[config.mk]
export PLATFORM = asap7
export DESIGN_NAME = obsidian_hazard_ctrl_flat
export DESIGN_NICKNAME = d
export VERILOG_FILES = /design/src/rtl/obsidian_pkg.sv /design/src/rtl/obsidian_hazard_ctrl_if.sv /design/src/rtl/obsidian_hazard_scoreboard.sv /design/src/rtl/obsidian_hazard_ctrl.sv /design/src/flat_wrapper.sv
export SDC_FILE = /design/constraint.sdc
export NUM_CORES = 1
export LEC_CHECK = 0
export ABC_AREA = 1
export BUFFER_PORTS_ARGS = -buffer_cell BUFx2_ASAP7_75t_R
export CORE_MARGIN = 2
export CORE_UTILIZATION = 61
export CORNER = BC
export DETAILED_ROUTE_END_ITERATION = 8
export GPL_TIMING_DRIVEN = 0
export PLACE_DENSITY = 0.91
export SLEW_MARGIN = 20
export SYNTH_ARGS = -nofsm -noshare
export SYNTH_HDL_FRONTEND = slang
export SYNTH_SLANG_ARGS = --single-unit
[constraint.sdc]
# times in ps, capacitances in fF
create_clock -name clk -period 435 [get_ports clk]
set_clock_uncertainty 15 [all_clocks]
set_input_delay 0 -clock clk [delete_from_list [all_inputs] [get_ports clk]]
set_output_delay 0 -clock clk [all_outputs]
set_load 1 [all_outputs]
[src/rtl/obsidian_pkg.sv]
// Shared types and constants for the Obsidian hazard controller: forwarding
// select codes, FSM state encodings, scoreboard slot indices and the XZR index.
package obsidian_pkg;

    typedef enum logic [1:0] {
        FWD_RF    = 2'b00,
        FWD_EXMEM = 2'b01,
        FWD_MEMWB = 2'b10
    } fwd_sel_e;

    typedef enum logic {
        RUN     = 1'b0,
        BR_WAIT = 1'b1
    } state_e;

    // Default index of XZR; the controller exposes it as its ZERO_REG parameter.
    localparam int ZERO_REG_DEFAULT = 31;

    localparam int N_SLOTS  = 3;
    localparam int SLOT_EX  = 0;
    localparam int SLOT_MEM = 1;
    localparam int SLOT_WB  = 2;

    // Youngest producer wins: an EX-slot match beats a MEM-slot match.
    function automatic fwd_sel_e fwd_pick(input logic used, input logic [N_SLOTS-1:0] match);
        fwd_sel_e sel;
        sel = FWD_RF;
        if (used && match[SLOT_EX]) begin
            sel = FWD_EXMEM;
        end else if (used && match[SLOT_MEM]) begin
            sel = FWD_MEMWB;
        end
        return sel;
    endfunction

endpackage

[src/rtl/obsidian_hazard_ctrl_if.sv]
// Decode-side bundle between the Obsidian pipeline and its hazard controller.
// The pipeline is the master (drives decode/branch info), the controller the slave.
interface obsidian_hazard_ctrl_if #(
    parameter int REG_W = 5,
    parameter int CNT_W = 16
);
    logic             id_valid;
    logic [REG_W-1:0] id_rn;
    logic [REG_W-1:0] id_rm;
    logic [REG_W-1:0] id_rd;
    logic             id_use_rn;
    logic             id_use_rm;
    logic             id_wr_rd;
    logic             id_is_load;
    logic             id_is_branch;
    logic             ex_br_resolved;
    logic             ex_br_taken;

    logic             pc_stall;
    logic             ifid_stall;
    logic             ifid_flush;
    logic             idex_bubble;
    logic [1:0]       ex_fwd_a_sel;
    logic [1:0]       ex_fwd_b_sel;
    logic [CNT_W-1:0] bubble_cnt;

    modport master (
        output id_valid, id_rn, id_rm, id_rd, id_use_rn, id_use_rm,
               id_wr_rd, id_is_load, id_is_branch, ex_br_resolved, ex_br_taken,
        input  pc_stall, ifid_stall, ifid_flush, idex_bubble,
               ex_fwd_a_sel, ex_fwd_b_sel, bubble_cnt
    );

    modport slave (
        input  id_valid, id_rn, id_rm, id_rd, id_use_rn, id_use_rm,
               id_wr_rd, id_is_load, id_is_branch, ex_br_resolved, ex_br_taken,
        output pc_stall, ifid_stall, ifid_flush, idex_bubble,
               ex_fwd_a_sel, ex_fwd_b_sel, bubble_cnt
    );

endinterface

[src/rtl/obsidian_hazard_scoreboard.sv]
// Three-slot (EX/MEM/WB) shift register of in-flight destinations, with per-slot
// source matches and a per-operand hazard flag (load-use only when FWD_EN=1).
module obsidian_hazard_scoreboard
    import obsidian_pkg::*;
#(
    parameter int REG_W    = 5,
    parameter int ZERO_REG = ZERO_REG_DEFAULT,
    parameter bit FWD_EN   = 1'b0
) (
    input  logic               clk,
    input  logic               rst,
    input  logic               issue_i,
    input  logic               wr_rd_i,
    input  logic               is_load_i,
    input  logic [REG_W-1:0]   rd_i,
    input  logic [REG_W-1:0]   rn_i,
    input  logic [REG_W-1:0]   rm_i,
    output logic [N_SLOTS-1:0] match_a_o,
    output logic [N_SLOTS-1:0] match_b_o,
    output logic               hz_a_o,
    output logic               hz_b_o
);
    localparam logic [REG_W-1:0] XZR = REG_W'(ZERO_REG);

    logic             vld_q [N_SLOTS];
    logic [REG_W-1:0] rd_q  [N_SLOTS];
    logic             ld_q  [N_SLOTS];
    logic             vld_d [N_SLOTS];
    logic [REG_W-1:0] rd_d  [N_SLOTS];
    logic             ld_d  [N_SLOTS];

    generate
        for (genvar gi = 0; gi < N_SLOTS; gi++) begin : g_slot
            if (gi == SLOT_EX) begin : g_head
                // A bubble or an XZR/no-write instruction occupies EX as an empty slot.
                assign vld_d[gi] = issue_i && wr_rd_i && (rd_i != XZR);
                assign rd_d[gi]  = rd_i;
                assign ld_d[gi]  = is_load_i;
            end else begin : g_tail
                assign vld_d[gi] = vld_q[gi-1];
                assign rd_d[gi]  = rd_q[gi-1];
                assign ld_d[gi]  = ld_q[gi-1];
            end
            assign match_a_o[gi] = vld_q[gi] && (rd_q[gi] == rn_i) && (rn_i != XZR);
            assign match_b_o[gi] = vld_q[gi] && (rd_q[gi] == rm_i) && (rm_i != XZR);
        end
    endgenerate

    always_ff @(posedge clk) begin
        for (int i = 0; i < N_SLOTS; i++) begin
            if (rst) begin
                vld_q[i] <= 1'b0;
                rd_q[i]  <= '0;
                ld_q[i]  <= 1'b0;
            end else begin
                vld_q[i] <= vld_d[i];
                rd_q[i]  <= rd_d[i];
                ld_q[i]  <= ld_d[i];
            end
        end
    end

    // With forwarding only a load still in EX cannot supply its result in time.
    assign hz_a_o = FWD_EN ? (match_a_o[SLOT_EX] && ld_q[SLOT_EX]) : (|match_a_o);
    assign hz_b_o = FWD_EN ? (match_b_o[SLOT_EX] && ld_q[SLOT_EX]) : (|match_b_o);

endmodule

[src/rtl/obsidian_hazard_ctrl.sv]
// Obsidian ID-stage hazard controller: RAW stall/bubble, branch hold, EX forwarding
// selects and a saturating bubble counter. Define OBSIDIAN_FWD_EN to enable forwarding.
module obsidian_hazard_ctrl
    import obsidian_pkg::*;
#(
    parameter int REG_W    = 5,
    parameter int ZERO_REG = ZERO_REG_DEFAULT,
    parameter int CNT_W    = 16
) (
    input  logic                 clk,
    input  logic                 rst,
    obsidian_hazard_ctrl_if.slave bus
);
`ifdef OBSIDIAN_FWD_EN
    localparam bit FWD_EN = 1'b1;
`else
    localparam bit FWD_EN = 1'b0;
`endif

    state_e           state_q, state_d;
    fwd_sel_e         fwd_a_q, fwd_a_d;
    fwd_sel_e         fwd_b_q, fwd_b_d;
    logic [CNT_W-1:0] cnt_q, cnt_d;

    logic [N_SLOTS-1:0] match_a, match_b;
    logic               hz_a, hz_b, hazard;
    logic               pc_stall, ifid_stall, ifid_flush, idex_bubble;
    logic               issue, run_path;

    obsidian_hazard_scoreboard #(
        .REG_W    (REG_W),
        .ZERO_REG (ZERO_REG),
        .FWD_EN   (FWD_EN)
    ) u_scoreboard (
        .clk       (clk),
        .rst       (rst),
        .issue_i   (issue),
        .wr_rd_i   (bus.id_wr_rd),
        .is_load_i (bus.id_is_load),
        .rd_i      (bus.id_rd),
        .rn_i      (bus.id_rn),
        .rm_i      (bus.id_rm),
        .match_a_o (match_a),
        .match_b_o (match_b),
        .hz_a_o    (hz_a),
        .hz_b_o    (hz_b)
    );

    assign hazard = bus.id_valid && ((bus.id_use_rn && hz_a) || (bus.id_use_rm && hz_b));

    always_comb begin
        state_d     = state_q;
        pc_stall    = 1'b0;
        ifid_stall  = 1'b0;
        ifid_flush  = 1'b0;
        idex_bubble = 1'b0;
        issue       = 1'b0;
        run_path    = 1'b0;
        if (rst) begin
            state_d = RUN;
        end else begin
            unique case (state_q)
                RUN: run_path = 1'b1;
                BR_WAIT: begin
                    if (bus.ex_br_resolved && bus.ex_br_taken) begin
                        ifid_flush  = 1'b1;
                        idex_bubble = 1'b1;
                        state_d     = RUN;
                    end else if (bus.ex_br_resolved) begin
                        run_path = 1'b1;
                        state_d  = RUN;
                    end else begin
                        pc_stall    = 1'b1;
                        ifid_stall  = 1'b1;
                        idex_bubble = 1'b1;
                    end
                end
                default: state_d = RUN;
            endcase
            // A not-taken resolve lets the held instruction go through the normal RUN path.
            if (run_path) begin
                if (hazard) begin
                    pc_stall    = 1'b1;
                    ifid_stall  = 1'b1;
                    idex_bubble = 1'b1;
                end else begin
                    issue = bus.id_valid;
                    if (bus.id_valid && bus.id_is_branch) begin
                        state_d = BR_WAIT;
                    end
                end
            end
        end
    end

    always_comb begin
        fwd_a_d = FWD_RF;
        fwd_b_d = FWD_RF;
        if (FWD_EN && issue) begin
            fwd_a_d = fwd_pick(bus.id_use_rn, match_a);
            fwd_b_d = fwd_pick(bus.id_use_rm, match_b);
        end
        cnt_d = cnt_q;
        if (idex_bubble && (cnt_q != {CNT_W{1'b1}})) begin
            cnt_d = cnt_q + 1'b1;
        end
    end

    always_ff @(posedge clk) begin
        if (rst) begin
            state_q <= RUN;
            fwd_a_q <= FWD_RF;
            fwd_b_q <= FWD_RF;
            cnt_q   <= '0;
        end else begin
            state_q <= state_d;
            fwd_a_q <= fwd_a_d;
            fwd_b_q <= fwd_b_d;
            cnt_q   <= cnt_d;
        end
    end

    assign bus.pc_stall     = pc_stall;
    assign bus.ifid_stall   = ifid_stall;
    assign bus.ifid_flush   = ifid_flush;
    assign bus.idex_bubble  = idex_bubble;
    assign bus.ex_fwd_a_sel = fwd_a_q;
    assign bus.ex_fwd_b_sel = fwd_b_q;
    assign bus.bubble_cnt   = cnt_q;

endmodule

[src/flat_wrapper.sv]
// flat-port wrapper written by rule: the top's interface ports become plain ports
module obsidian_hazard_ctrl_flat import obsidian_pkg::*;
#(
    parameter int REG_W    = 5,
    parameter int ZERO_REG = ZERO_REG_DEFAULT,
    parameter int CNT_W    = 16
)
  (clk, rst, bus_id_valid, bus_id_rn, bus_id_rm, bus_id_rd, bus_id_use_rn, bus_id_use_rm, bus_id_wr_rd, bus_id_is_load, bus_id_is_branch, bus_ex_br_resolved, bus_ex_br_taken, bus_pc_stall, bus_ifid_stall, bus_ifid_flush, bus_idex_bubble, bus_ex_fwd_a_sel, bus_ex_fwd_b_sel, bus_bubble_cnt);
  obsidian_hazard_ctrl_if #(.REG_W(REG_W), .CNT_W(CNT_W)) bus_i ();
  input  logic clk;
  input  logic rst;
  input wire logic [$bits(bus_i.id_valid)-1:0] bus_id_valid;
  input wire logic [$bits(bus_i.id_rn)-1:0] bus_id_rn;
  input wire logic [$bits(bus_i.id_rm)-1:0] bus_id_rm;
  input wire logic [$bits(bus_i.id_rd)-1:0] bus_id_rd;
  input wire logic [$bits(bus_i.id_use_rn)-1:0] bus_id_use_rn;
  input wire logic [$bits(bus_i.id_use_rm)-1:0] bus_id_use_rm;
  input wire logic [$bits(bus_i.id_wr_rd)-1:0] bus_id_wr_rd;
  input wire logic [$bits(bus_i.id_is_load)-1:0] bus_id_is_load;
  input wire logic [$bits(bus_i.id_is_branch)-1:0] bus_id_is_branch;
  input wire logic [$bits(bus_i.ex_br_resolved)-1:0] bus_ex_br_resolved;
  input wire logic [$bits(bus_i.ex_br_taken)-1:0] bus_ex_br_taken;
  output wire logic [$bits(bus_i.pc_stall)-1:0] bus_pc_stall;
  output wire logic [$bits(bus_i.ifid_stall)-1:0] bus_ifid_stall;
  output wire logic [$bits(bus_i.ifid_flush)-1:0] bus_ifid_flush;
  output wire logic [$bits(bus_i.idex_bubble)-1:0] bus_idex_bubble;
  output wire logic [$bits(bus_i.ex_fwd_a_sel)-1:0] bus_ex_fwd_a_sel;
  output wire logic [$bits(bus_i.ex_fwd_b_sel)-1:0] bus_ex_fwd_b_sel;
  output wire logic [$bits(bus_i.bubble_cnt)-1:0] bus_bubble_cnt;
  assign bus_i.id_valid = bus_id_valid;
  assign bus_i.id_rn = bus_id_rn;
  assign bus_i.id_rm = bus_id_rm;
  assign bus_i.id_rd = bus_id_rd;
  assign bus_i.id_use_rn = bus_id_use_rn;
  assign bus_i.id_use_rm = bus_id_use_rm;
  assign bus_i.id_wr_rd = bus_id_wr_rd;
  assign bus_i.id_is_load = bus_id_is_load;
  assign bus_i.id_is_branch = bus_id_is_branch;
  assign bus_i.ex_br_resolved = bus_ex_br_resolved;
  assign bus_i.ex_br_taken = bus_ex_br_taken;
  assign bus_pc_stall = bus_i.pc_stall;
  assign bus_ifid_stall = bus_i.ifid_stall;
  assign bus_ifid_flush = bus_i.ifid_flush;
  assign bus_idex_bubble = bus_i.idex_bubble;
  assign bus_ex_fwd_a_sel = bus_i.ex_fwd_a_sel;
  assign bus_ex_fwd_b_sel = bus_i.ex_fwd_b_sel;
  assign bus_bubble_cnt = bus_i.bubble_cnt;
  obsidian_hazard_ctrl #(.REG_W(REG_W), .ZERO_REG(ZERO_REG), .CNT_W(CNT_W)) u_core (.clk(clk), .rst(rst), .bus(bus_i));
endmodule
Yosys cells after proc, flatten, opt, wreduce, memory -nomap -nowiden
Memories as Yosys holds them, arrays and structs flattened.
Index checks and enable logic that the tools add are counted.
Widths: inputs -> output; s select.
Word-level totals
  flip-flop bits (word level): 17
  bits in latches: 0
  bits in writable memories: 18
  memory bits (read-only): 0
  bits of input ports: 25
  output and inout port bits: 24
  logic and storage cells: 78
  memories kept: 2
Operators by class
  $add $sub $neg: 1
  multipliers: 0
  divide/modulo/power cells: 0
  order comparisons: 0
  equality and inequality tests: 10
  shift operators: 0
  muxes and demuxes: 33
  bitwise logic cells: 7
  reduce and logical (&&, ||, !) cells: 23
Memories
  u_core.u_scoreboard.rd_q: words 3, width 5, rd ports 3, clocked after memory_dff 0, write ports 3, line obsidian_hazard_scoreboard.sv:26  | logic [REG_W-1:0] rd_q [N_SLOTS];
  u_core.u_scoreboard.vld_q: words 3, width 1, rd ports 3, clocked after memory_dff 0, write ports 3, line obsidian_hazard_scoreboard.sv:25  | logic vld_q [N_SLOTS];
Operators with widths (number)
  $eq 5x5->1: 6
  $mux 1: 29
  $logic_and 1x1->1: 20
  $add 16x1->16 const B: 1
  $ne 16x16->1 const B: 1
  $mux 5: 3
  $ne 5x5->1 const B: 3
  $or 1x1->1: 6
  $reduce_or 3->1: 2
  $pmux 1 s2: 1
  $logic_or 1x1->1: 1
  $not 1->1: 1

Logic depth before layout (Yosys ltp)
Gate-level depths: netlist of the first run.
An unclocked memory read counts as a cell.
  depth in word-level cells: 14
  depth in mapped cells: 10
  depth with buffers taken out: 10

Hierarchy
A second synthesis of the first run with hierarchy kept.
Unflattened totals
  cell total of the unflattened synthesis: 283
  area total of the unflattened synthesis: 35.517 um^2
By module, submodules not included
  obsidian_hazard_scoreboard: instances 1, cells each 141, area an instance 18.939 um^2, sequential area each 5.249 um^2
  obsidian_hazard_ctrl: instances 1, cells each 142, area an instance 16.577 um^2, sequential area each 4.957 um^2

Least setup slack after synthesis of the first run
Ideal clock, no wire load.
  path kind: reg-to-reg
  start: register u_core.cnt_q[0], in the netlist u_core.bus.bubble_cnt[0]
  end: register u_core.cnt_q[5], in the netlist u_core.bus.bubble_cnt[5]
  setup time: 15.3 ps
  data arrival time: 207.4 ps
  data required time: 404.7 ps
  setup slack: 197.3 ps
  stages on the path, launching flop included: 11
  path buffers: 0
  period minus slack after synthesis: 237.7 ps
  path through: DFFHQNx1 -> NOR2x1 -> AND4x2 -> NAND3x2 -> NOR2x2 -> NAND2x2 -> INVx2 -> NAND2x2 -> AOI21x1 -> NAND2x1 -> NAND2x1
On the way
  longest elaborated chain between the ends: 2
Ends and longest elaborated chain
  from (decl): line obsidian_hazard_ctrl.sv:23  | logic [CNT_W-1:0] cnt_q, cnt_d;
  from (signal assigned): line obsidian_hazard_ctrl.sv:119  | cnt_q <= cnt_d;
  branches (longest 2 deep; another with $add 16x1->16)
Several ways; the timed one is not identified.
A chain may end at the register's enable or synchronous reset.

==> summary.md, run 1 <==
| Metric | Value |
|---|---|
| Status | completed |
| Largest net degree at the start of global routing | 14 |
| MaxCap Viol Count | 0 |
| DRT antenna net count | 0 |
| Commonest non-fill, non-tap cells in the layout | BUFx2, NOR2x1, DFFHQNx1 |
| Total global-route track usage | 0.0667 |
| Comb power frac | 0.208 |
| Clock share of power | 0.350 |
| Boundary Pins | 49 |
| DRT iter0 DRCs | 48 |
| Crit-path max FO | 10 |
| Root Buffer | BUFx2 |
| Worst EP required | between 400 and 500 ps |
| Slew Viols, Final | 0 |
| Share of layout cells above drive strength 1 | 0.445 |
| Fin nets | 395 |
| FP Rows | 27 |
| Worst Setup End Kind | primary output |
| Max Root-Sink Buffers | 2 |
| YS warnings | 1 |
| Yosys reg bits | 35 |
| Ys flop type | DFFHQNx1 |
| Cells after synthesis | between 200 and 300 |
| CTS Sinks | 35 |
| Antenna Cells | 0 |
| Final Total Pwr | 0.287 mW |
| Worst-Skew Late Latency | around 41 ps |
| H-tree depth | 2 |
| TritonCTS buffer count | 5 |
| WHS | 0.837 ps |
| DP Area | 40.8 µm² |
| Seq pwr share | 0.442 |
| CP Class | reg -> out |
| Startpoint Class | flop |
| Final core utilization | 0.810 |
| Post-route setup slack | 154 ps |
| Register area share after synthesis | 0.284 |
| First-pass GRT wire length | 1180 µm |
| Unique masters post-synth | 28 |
| Gpl congestion | 0.545 |
| Fin crit share | 0.645 |
| Ys async rst share | 0 |
| Setup TNS | 0 ps |
| Dpl hpwl | around 550 µm |
| Area growth from synthesis to layout | 24.9% |
| Core area | 55.5 µm² |
| Vias in the first global route | between 2000 and 3000 |
| Power Density | 6370 nW/µm² |
| Placed cell count | about 370 |
| Initial Utilization | 0.649 |
| Switch share | 0.284 |
| GRT overflow | 0 |
| Cell Count, Final, Fillers Out | 425 |
| PortBufs | 43 |
| Critical Path AT | 266 ps |
| Final setup viols | 0 |
| Final wirelength | around 700 µm |
| Fin crit period | 281 ps |
| Dpl ws | 181 ps |
| Static Leak | 28.6 nW |
| Register-to-Register Setup Slack | 175 ps |
| CTS tree | built |
| Via density | roughly 6.0 |
| Fin area | 45.0 µm² |
| Clock transition at path regs | 30 ps |
| Drt drc | 0 |
| Fillers | 276 |
| Drt wl/cell | 1.65 µm |
| Mapped Area | 36.0 µm² |
| Slew headroom | 0.831 |
| Die span in y | 11.7 µm |
| Worst vdd ir | between 2000 and 2500 µV |
| Area of the die | 136 µm² |
| Mean Syn Cell Area | 0.131 µm² |
| Fmax | 3560 MHz |
| P_int | 0.205 mW |
| RSZ-0062 raised after global routing | no |
| Via count | 2540 |
| Worst Hold Class | in -> reg |
| Final Hold Viols | 0 |
| Most common cell after layout, fill and taps aside | BUFx2 |
| Worst slew pin tran | ~54 ps |
| NetSw | 0.0814 mW |
| DRT Pass-1 Iters | 4 |
| Chip Width | roughly 12 µm |
==> sequential cells by signal, indices dropped and copies added, names as in the netlist <==
| name | cells |
|---|---|
| u_core.u_scoreboard.vld_q | 3 |
| u_core.bus.bubble_cnt | 16 |
| u_core.u_scoreboard.rd_q | 15 |
| u_core.state_q | 1 |
==> power groups by stage <==
stage               sequential (mW)  combinational, mW  clock (mW)
floorplan                     0.131             0.0400           0
global placement              0.131             0.0503           0
detailed placement            0.132             0.0510           0
CTS                           0.127             0.0593       0.101
global route                  0.127             0.0622       0.105
finish                        0.127             0.0596       0.100
==> per-layer routing <==
| layer | routed length [µm] | track usage | vias up |
|---|---|---|---|
| M1 | - | - | 1045 |
| M6 | 0 | 0 | 0 |
| M4 | 66 | 0.0282 | 34 |
| M7 | 0 | 0 | - |
| M2 | 264 | 0.140 | 1344 |
| M5 | 25 | 0.0193 | 0 |
| M3 | 346 | 0.135 | 117 |
==> Yosys cell counts, drive strengths merged (5+ instances only) <==
library cell | count | area share
OAI21 | 11 | 0.036
NOR2 | 40 | 0.099
AO21 | 5 | 0.012
AND3 | 5 | 0.012
XNOR2 | 8 | 0.036
AOI21 | 18 | 0.058
NAND3 | 25 | 0.12
BUF | 10 | 0.023
AND2 | 7 | 0.017
NAND2 | 26 | 0.066
XOR2 | 32 | 0.14
DFFHQN | 35 | 0.28
INV | 39 | 0.049
==> final timing paths <==
kind                                        from                             end  cells past startpoint
setup / recovery  u_core.u_scoreboard.rd_q[0][0]                 bus_idex_bubble                      9
hold / removal                bus_ex_br_resolved                  u_core.state_q                      6
setup reg to reg        u_core.bus.bubble_cnt[0]        u_core.bus.bubble_cnt[3]                     10
hold reg to reg   u_core.u_scoreboard.rd_q[1][1]  u_core.u_scoreboard.rd_q[2][1]                      1
==> logic make-up (layout without fill, tap and decap cells) <==
kind of cell           after synthesis  count (layout)  synth area share
AO/OA/AOI/OAI                       38              38             0.130
XOR/XNOR                            40              40             0.178
buffers and inverters               49             143            0.0729
flip-flops                          35              35             0.284
other                                1               4           0.00122
AND/OR/NAND/NOR                    111             111             0.335
==> timing repair <==
item / in CTS / in global routing
gates resized for setup: 0 / 0
setup buffers: 0 / 0
hold buffers: 43 / 0
hold endpoints to repair: 22 / 0
==> final cells by class <==
type | count | area [µm²] | area share
multi-input combinational | 189 | 23.1 | 0.514
sequential | 35 | 10.2 | 0.227
timing repair buffer | 86 | 6.27 | 0.139
inverter | 39 | 1.78 | 0.0395
tap | 54 | 1.57 | 0.0350
buffer | 10 | 0.846 | 0.0188
clock buffer | 6 | 0.802 | 0.0178
clock inverter | 2 | 0.204 | 0.00454
tie | 4 | 0.175 | 0.00389
==> worst max-delay path, cell delays in order (launching register included) <==
cell      delay (ps)
DFFHQNx1          51
XOR2x2            26
NAND3x1           17
NOR2x1            15
NOR2x1            10
AOI21x1           11
OAI21x1           17
AOI21x1           24
BUFx4f            29
BUFx2             19
Note: power is estimated with default switching activity, not from simulation.
==> run 2: changes to the inputs <==
CORE_UTILIZATION = 57   (was 61)
PLACE_DENSITY = 0.86   (was 0.91)
clock period = 275 ps   (was 435 ps; I/O delays follow)
==> run 2 against run 1 <==
Critical path depth unchanged; global-route usage decreased by 0.45 points; via count increased by 0.79%; die area increased by 4.6%; critical path type unchanged; largest cell class unchanged; highest routed layer unchanged.
==> summary.md, run 2 (same netlist as run 1, synthesis figures left out) <==
| Metric | Value |
|---|---|
| Chip Width | 11.9 µm |
| Static Leak | about 28 nW |
| Commonest non-fill, non-tap cells in the layout | BUFx2, NOR2x1, DFFHQNx1 |
| Clock share of power | 0.295 |
| Vias in the first global route | 2486 |
| Power Density | 9340 nW/µm² |
| Status | completed |
| CTS Sinks | 35 |
| Worst slew pin tran | 54.5 ps |
| Core area | approximately 60 µm² |
| RSZ-0062 raised after global routing | no |
| Fin nets | about 390 |
| GR Util M3 | 0.126 |
| Die span in y | between 10 and 15 µm |
| P_int | roughly 0.3 mW |
| Max Root-Sink Buffers | 2 |
| Slowest CP cell | DFFHQNx1 |
| GR Layer Usage M2 | 0.130 |
| Critical Path AT | 247 ps |
| Seq pwr share | 0.480 |
| Final wirelength | 689 µm |
| R2R cell count | 11 |
| CP Class | reg -> out |
| Worst EP required | 260 ps |
| Slew headroom | 0.830 |
| Final setup viols | 0 |
| DRT antenna net count | 0 |
| Clock transition at path regs | 24 ps |
| Fin crit share | 0.953 |
| GRT Max-Usage Layer | M2 |
| Crit-path max FO | 10 |
| Largest net degree at the start of global routing | 11 |
| Final Hold Viols | 0 |
| Antenna Cells | 0 |
| Routing usage on M4 | 0.0269 |
| Placed cell count | around 380 |
| Startpoint Class | flop |
| Via count | 2560 |
| Fmax | about 3800 MHz |
| Drt drc | 0 |
| Comb power frac | 0.224 |
| Initial Utilization | 0.604 |
| Hold EP | u_core.u_scoreboard.rd_q[0][0] |
| Most common cell after layout, fill and taps aside | BUFx2 |
| Dpl hpwl | 548 µm |
| Setup TNS | 0 ps |
| PortBufs | 43 |
| Root Buffer | BUFx2 |
| Total global-route track usage | 0.0622 |
| Slew Viols, Final | 0 |
| Max reg flops | 16 |
| Share of layout cells above drive strength 1 | 0.440 |
| Via density | 6.04 |
| CTS tree | built |
| Cell Count, Final, Fillers Out | 424 |
| Hold Crit Depth | 5 |
| First-pass GRT wire length | 1130 µm |
| Fin area | 44.6 µm² |
| Critical Path Max Stage Delay | just under 50 ps |
| Fin crit period | between 200 and 300 ps |
| FP Rows | 28 |
| Critical Path, Cell by Cell | XOR2x2 -> NAND3x1 -> NOR2x1 -> NOR2x1 -> AOI21x1 -> OAI21x1 -> AOI21x1 -> BUFx6f -> BUFx2 |
| Worst R2R End | u_core.bus.bubble_cnt[14] |
| H-tree depth | 2 |
| Final core utilization | 0.749 |
| DRT Pass-1 Iters | 2 |
| Area of the die | around 140 µm² |
| Gpl congestion | between 0.5 and 0.6 |
| DP Area | 40.9 µm² |
| Drt wl/cell | 1.63 µm |
| Critical path's top delay family | flip-flops |
| R2r startpoint | u_core.bus.bubble_cnt[0] |
| Switch share | 0.274 |
| NetSw | 0.114 mW |
| GRT overflow | 0 |
| Worst vdd ir | around 3200 µV |
| TritonCTS buffer count | 5 |
| Register-to-Register Setup Slack | 16 ps |
| Crit path buf inv count | 2 |
| HP Start | rst |
| Worst Hold Class | in -> reg |
| Boundary Pins | 49 |
| Worst Setup End Kind | primary output |
| MaxCap Viol Count | 0 |
| DRT iter0 DRCs | 60 |
| Worst-Skew Late Latency | 39 ps |
| Area growth from synthesis to layout | 24.0% |
| Fillers | 284 |
run 2: cell types whose count changed in the layout (fill, tap and decap cells not counted):
cell	previous run	this run
BUFx6f	1	2
BUFx12	0	1
BUFx2	99	95
INVx5	2	0
BUFx4f	1	0
BUFx3	0	3
BUFx24	1	0
run 2: per-layer routing:
layer / share of wire / vias to the layer above / wire [µm]
M7: 0 / - / 0
M5: 0.042 / 0 / 29
M2: 0.38 / 1336 / 259
M3: 0.47 / 151 / 327
M6: 0 / 0 / 0
M1: - / 1039 / -
M4: 0.11 / 34 / 73
run 2: layout make-up:
type	count	area, µm²	area share
Inverter	39	1.78	0.0399
Tap cell	56	1.63	0.0366
Multi-Input combinational cell	189	23.1	0.518
Tie cell	4	0.175	0.00392
Buffer	10	0.875	0.0196
Clock buffer	8	0.744	0.0167
Timing Repair Buffer	83	6.09	0.137
Sequential cell	35	10.2	0.229
run 2: how the worst max path moves through the flow:
stage	from	endpoint	slack (ps)	cells after the start
floorplan	u_core.bus.bubble_cnt[0]	u_core.bus.bubble_cnt[5]	37	10
global placement	u_core.bus.bubble_cnt[0]	u_core.bus.bubble_cnt[6]	24	10
global route	u_core.u_scoreboard.rd_q[2][0]	bus_idex_bubble	4	9
CTS	u_core.u_scoreboard.rd_q[2][0]	bus_idex_bubble	3	9
finish	u_core.u_scoreboard.rd_q[2][0]	bus_idex_bubble	13	9
detailed placement	u_core.bus.bubble_cnt[1]	u_core.bus.bubble_cnt[4]	20	10
run 2: worst reg2reg max path, stage by stage (launching register included):
cell	delay (ps)
DFFHQNx1	47
NOR2x1	17
AND4x2	35
NAND3x2	13
NOR2x2	19
NAND2x2	14
INVx2	12
NAND2x2	19
INVx2	25
OAI21x1	11
AOI21x1	11
BUFx2	14
run 2: repair_timing:
| item | CTS | global route |
|---|---|---|
| pin swaps | 0 | 1 |
| setup endpoints to repair | 1 | 1 |
| hold buffers | 37 | 0 |
| setup buffers | 0 | 3 |
| hold endpoints to repair | 22 | 0 |
| gates resized for setup | 2 | 0 |
run 2: through the flow:
step	setup slack, ps	hold WS (ps)	power, mW
after detailed placement	20.0	-0.370	0.289
after CTS	3.10	0.682	0.415
final	13.0	2.32	0.417
after floorplan	37.3	-13.9	0.271
after global placement	24.0	-0.676	0.288
after global routing	3.74	1.95	0.428
run 2: power by group through the flow:
stage | clock, mW | sequential, mW | combinational [mW]
after floorplan | 0 | 0.207 | 0.0633
after global placement | 0 | 0.208 | 0.0798
after detailed placement | 0 | 0.208 | 0.0808
after CTS | 0.123 | 0.200 | 0.0921
after global routing | 0.130 | 0.201 | 0.0977
final | 0.123 | 0.200 | 0.0935
==> run 3: changes to the inputs <==
CORE_ASPECT_RATIO = 1.2   (was default)
SETUP_SLACK_MARGIN = 30.0   (was default)
==> run 3 against run 2 <==
Register-to-register slack improved by 21 ps; final cell count up 5.2%; sequential cell count unchanged; critical path type unchanged; via count up 1.9%; combinational power increased by 9%; largest cell class unchanged; setup slack better by 18 ps; sequential share of layout area shrank 0.99 points.
==> summary.md, run 3 (same netlist as run 1, synthesis figures left out) <==
| Metric | Value |
|---|---|
| Status | completed |
| Max reg flops | 16 |
| GRT Max-Usage Layer | M3 |
| First-pass GRT wire length | about 1200 µm |
| Worst vdd ir | 3390 µV |
| Commonest non-fill, non-tap cells in the layout | BUFx2, NOR2x1, DFFHQNx1 |
| DRT antenna net count | 0 |
| H-tree depth | 2 |
| Largest net degree at the start of global routing | 11 |
| Crit path launch | u_core.u_scoreboard.rd_q[0][2] |
| Max Root-Sink Buffers | 2 |
| Via density | 5.85 |
| Area of the die | 143 µm² |
| Critical path's top delay family | flip-flops |
| Root Buffer | BUFx2 |
| Worst EP required | about 260 ps |
| Reg area | approximately 10 µm² |
| Initial Utilization | 0.599 |
| Fin area | 46.7 µm² |
| Most common cell after layout, fill and taps aside | BUFx2 |
| Crit-path max FO | 3 |
| Final wirelength | 751 µm |
| DR WL M3 | 407 µm |
| Multi-input logic area | approximately 23 µm² |
| DP Area | about 41 µm² |
| Final Total Pwr | around 0.43 mW |
| Power Density | 9130 nW/µm² |
| R2R cell count | 11 |
| Placed cell count | ~380 |
| Cell Count, Final, Fillers Out | about 450 |
| GRT overflow | 0 |
| DRT Pass-1 Iters | 4 |
| Share of layout cells above drive strength 1 | 0.471 |
| CTS tree | built |
| Routed length on M4 | 70 µm |
| Worst-Skew Late Latency | 39 ps |
| Fin crit share | 0.888 |
| Routing usage on M4 | 0.0275 |
| Drt wl/cell | 1.68 µm |
| Die span in y | 12.7 µm |
| Critical Path AT | 229 ps |
| Dpl ws | 19.7 ps |
| Core area | 60.1 µm² |
| Final setup viols | 0 |
| Gpl congestion | 0.556 |
| Antenna Cells | 0 |
| FP Rows | 31 |
| MaxCap Viol Count | 0 |
| Post-route setup slack | 30.9 ps |
| R2r startpoint | u_core.bus.bubble_cnt[3] |
| Slew headroom | 0.829 |
| Fillers | between 200 and 300 |
| Final Hold Viols | 0 |
| Clock transition at path regs | 24 ps |
| Crit path buf inv count | 2 |
| RSZ-0062 raised after global routing | yes |
| Slowest CP cell | DFFHQNx1 |
| Chip Width | 11.3 µm |
| Register-to-Register Setup Slack | 37 ps |
| CP Class | reg -> out |
| Worst Hold Class | in -> reg |
| Crit. path cell count | 9 |
| Fin crit period | 244 ps |
| Worst setup path end | bus_idex_bubble |
| Startpoint Class | flop |
| Critical Path Max Stage Delay | 47 ps |
| Area growth from synthesis to layout | 29.6% |
| Wire length on M2 | 248 µm |
| Worst R2R End | u_core.bus.bubble_cnt[5] |
| PortBufs | 43 |
| Boundary Pins | between 40 and 50 |
| Setup TNS | 0 ps |
| GR Util M3 | 0.147 |
| Fmax | between 4000 and 5000 MHz |
| Critical Path, Cell by Cell | XOR2x2 -> NAND3x1 -> NOR2x1 -> NOR2x1 -> AOI21x1 -> OAI21x1 -> AOI21x1 -> BUFx6f -> BUFx2 |
| Vias in the first global route | 2583 |
| Worst slew pin tran | 54.7 ps |
| Via count | 2608 |
| TritonCTS buffer count | 5 |
| DRT iter0 DRCs | 13 |
| Worst Setup End Kind | primary output |
| CTS Sinks | 35 |
| GR Layer Usage M2 | 0.119 |
| Static Leak | 30.5 nW |
| Fin nets | approximately 410 |
| Total global-route track usage | 0.0652 |
| Slew Viols, Final | 0 |
| Dpl hpwl | 548 µm |
| Drt drc | 0 |
==> run 3: layout make-up <==
cell class | count | share of cell area
plain buffers | 10 | 0.0191
flip-flops and latches | 35 | 0.219
clock buffers | 8 | 0.0159
well taps | 62 | 0.0388
multi-input cells | 189 | 0.502
inverters | 39 | 0.0381
tie cells | 4 | 0.00375
repair buffers | 99 | 0.163
==> run 3: what timing repair did <==
action                     in CTS  in global routing
hold buffers                   38                  0
hold endpoints to repair       18                  0
resized for setup               2                  7
setup buffers                   7                 11
pin swaps                       3                 10
setup endpoints to repair      12                 16
==> run 3: stage by stage <==
step           hold slack [ps]   util
2_1_floorplan            -13.9      -
3_3_place_gp            -0.835  0.683
3_5_place_dp            -0.580  0.683
4_1_cts                   1.35  0.753
5_1_grt                   1.80  0.776
6_report                  1.33  0.776
==> run 3: how the worst min path moves through the flow <==
stage | start | end | slack, ps | cells after the start
4_1_cts | rst | u_core.bus.bubble_cnt[11] | 1 | 6
2_1_floorplan | bus_id_rd[3] | u_core.u_scoreboard.rd_q[0][3] | -14 | 2
3_3_place_gp | bus_id_rd[2] | u_core.u_scoreboard.rd_q[0][2] | -0.8 | 3
6_report | rst | u_core.bus.bubble_cnt[2] | 1 | 6
5_1_grt | rst | u_core.bus.bubble_cnt[11] | 2 | 6
3_5_place_dp | bus_id_rd[0] | u_core.u_scoreboard.rd_q[0][0] | -0.6 | 3
==> run 3: tightest hold or removal path, stage by stage <==
cell     delay [ps]
BUFx2            10
BUFx2            14
AOI21x1           8
BUFx3            17
NAND3x1          10
NAND2x1           7
==> run 3: metal layers <==
layer,vias to the layer above,share of wire
M7,-,0
M6,0,0
M5,0,0.033
M4,26,0.093
M3,125,0.54
M2,1388,0.33
M1,1069,-
==> run 3: power breakdown <==
part / internal [mW] / switching, mW
Clock: 0.0582 / 0.0666
Combinational: 0.0540 / 0.0475
Sequential: 0.195 / 0.00483
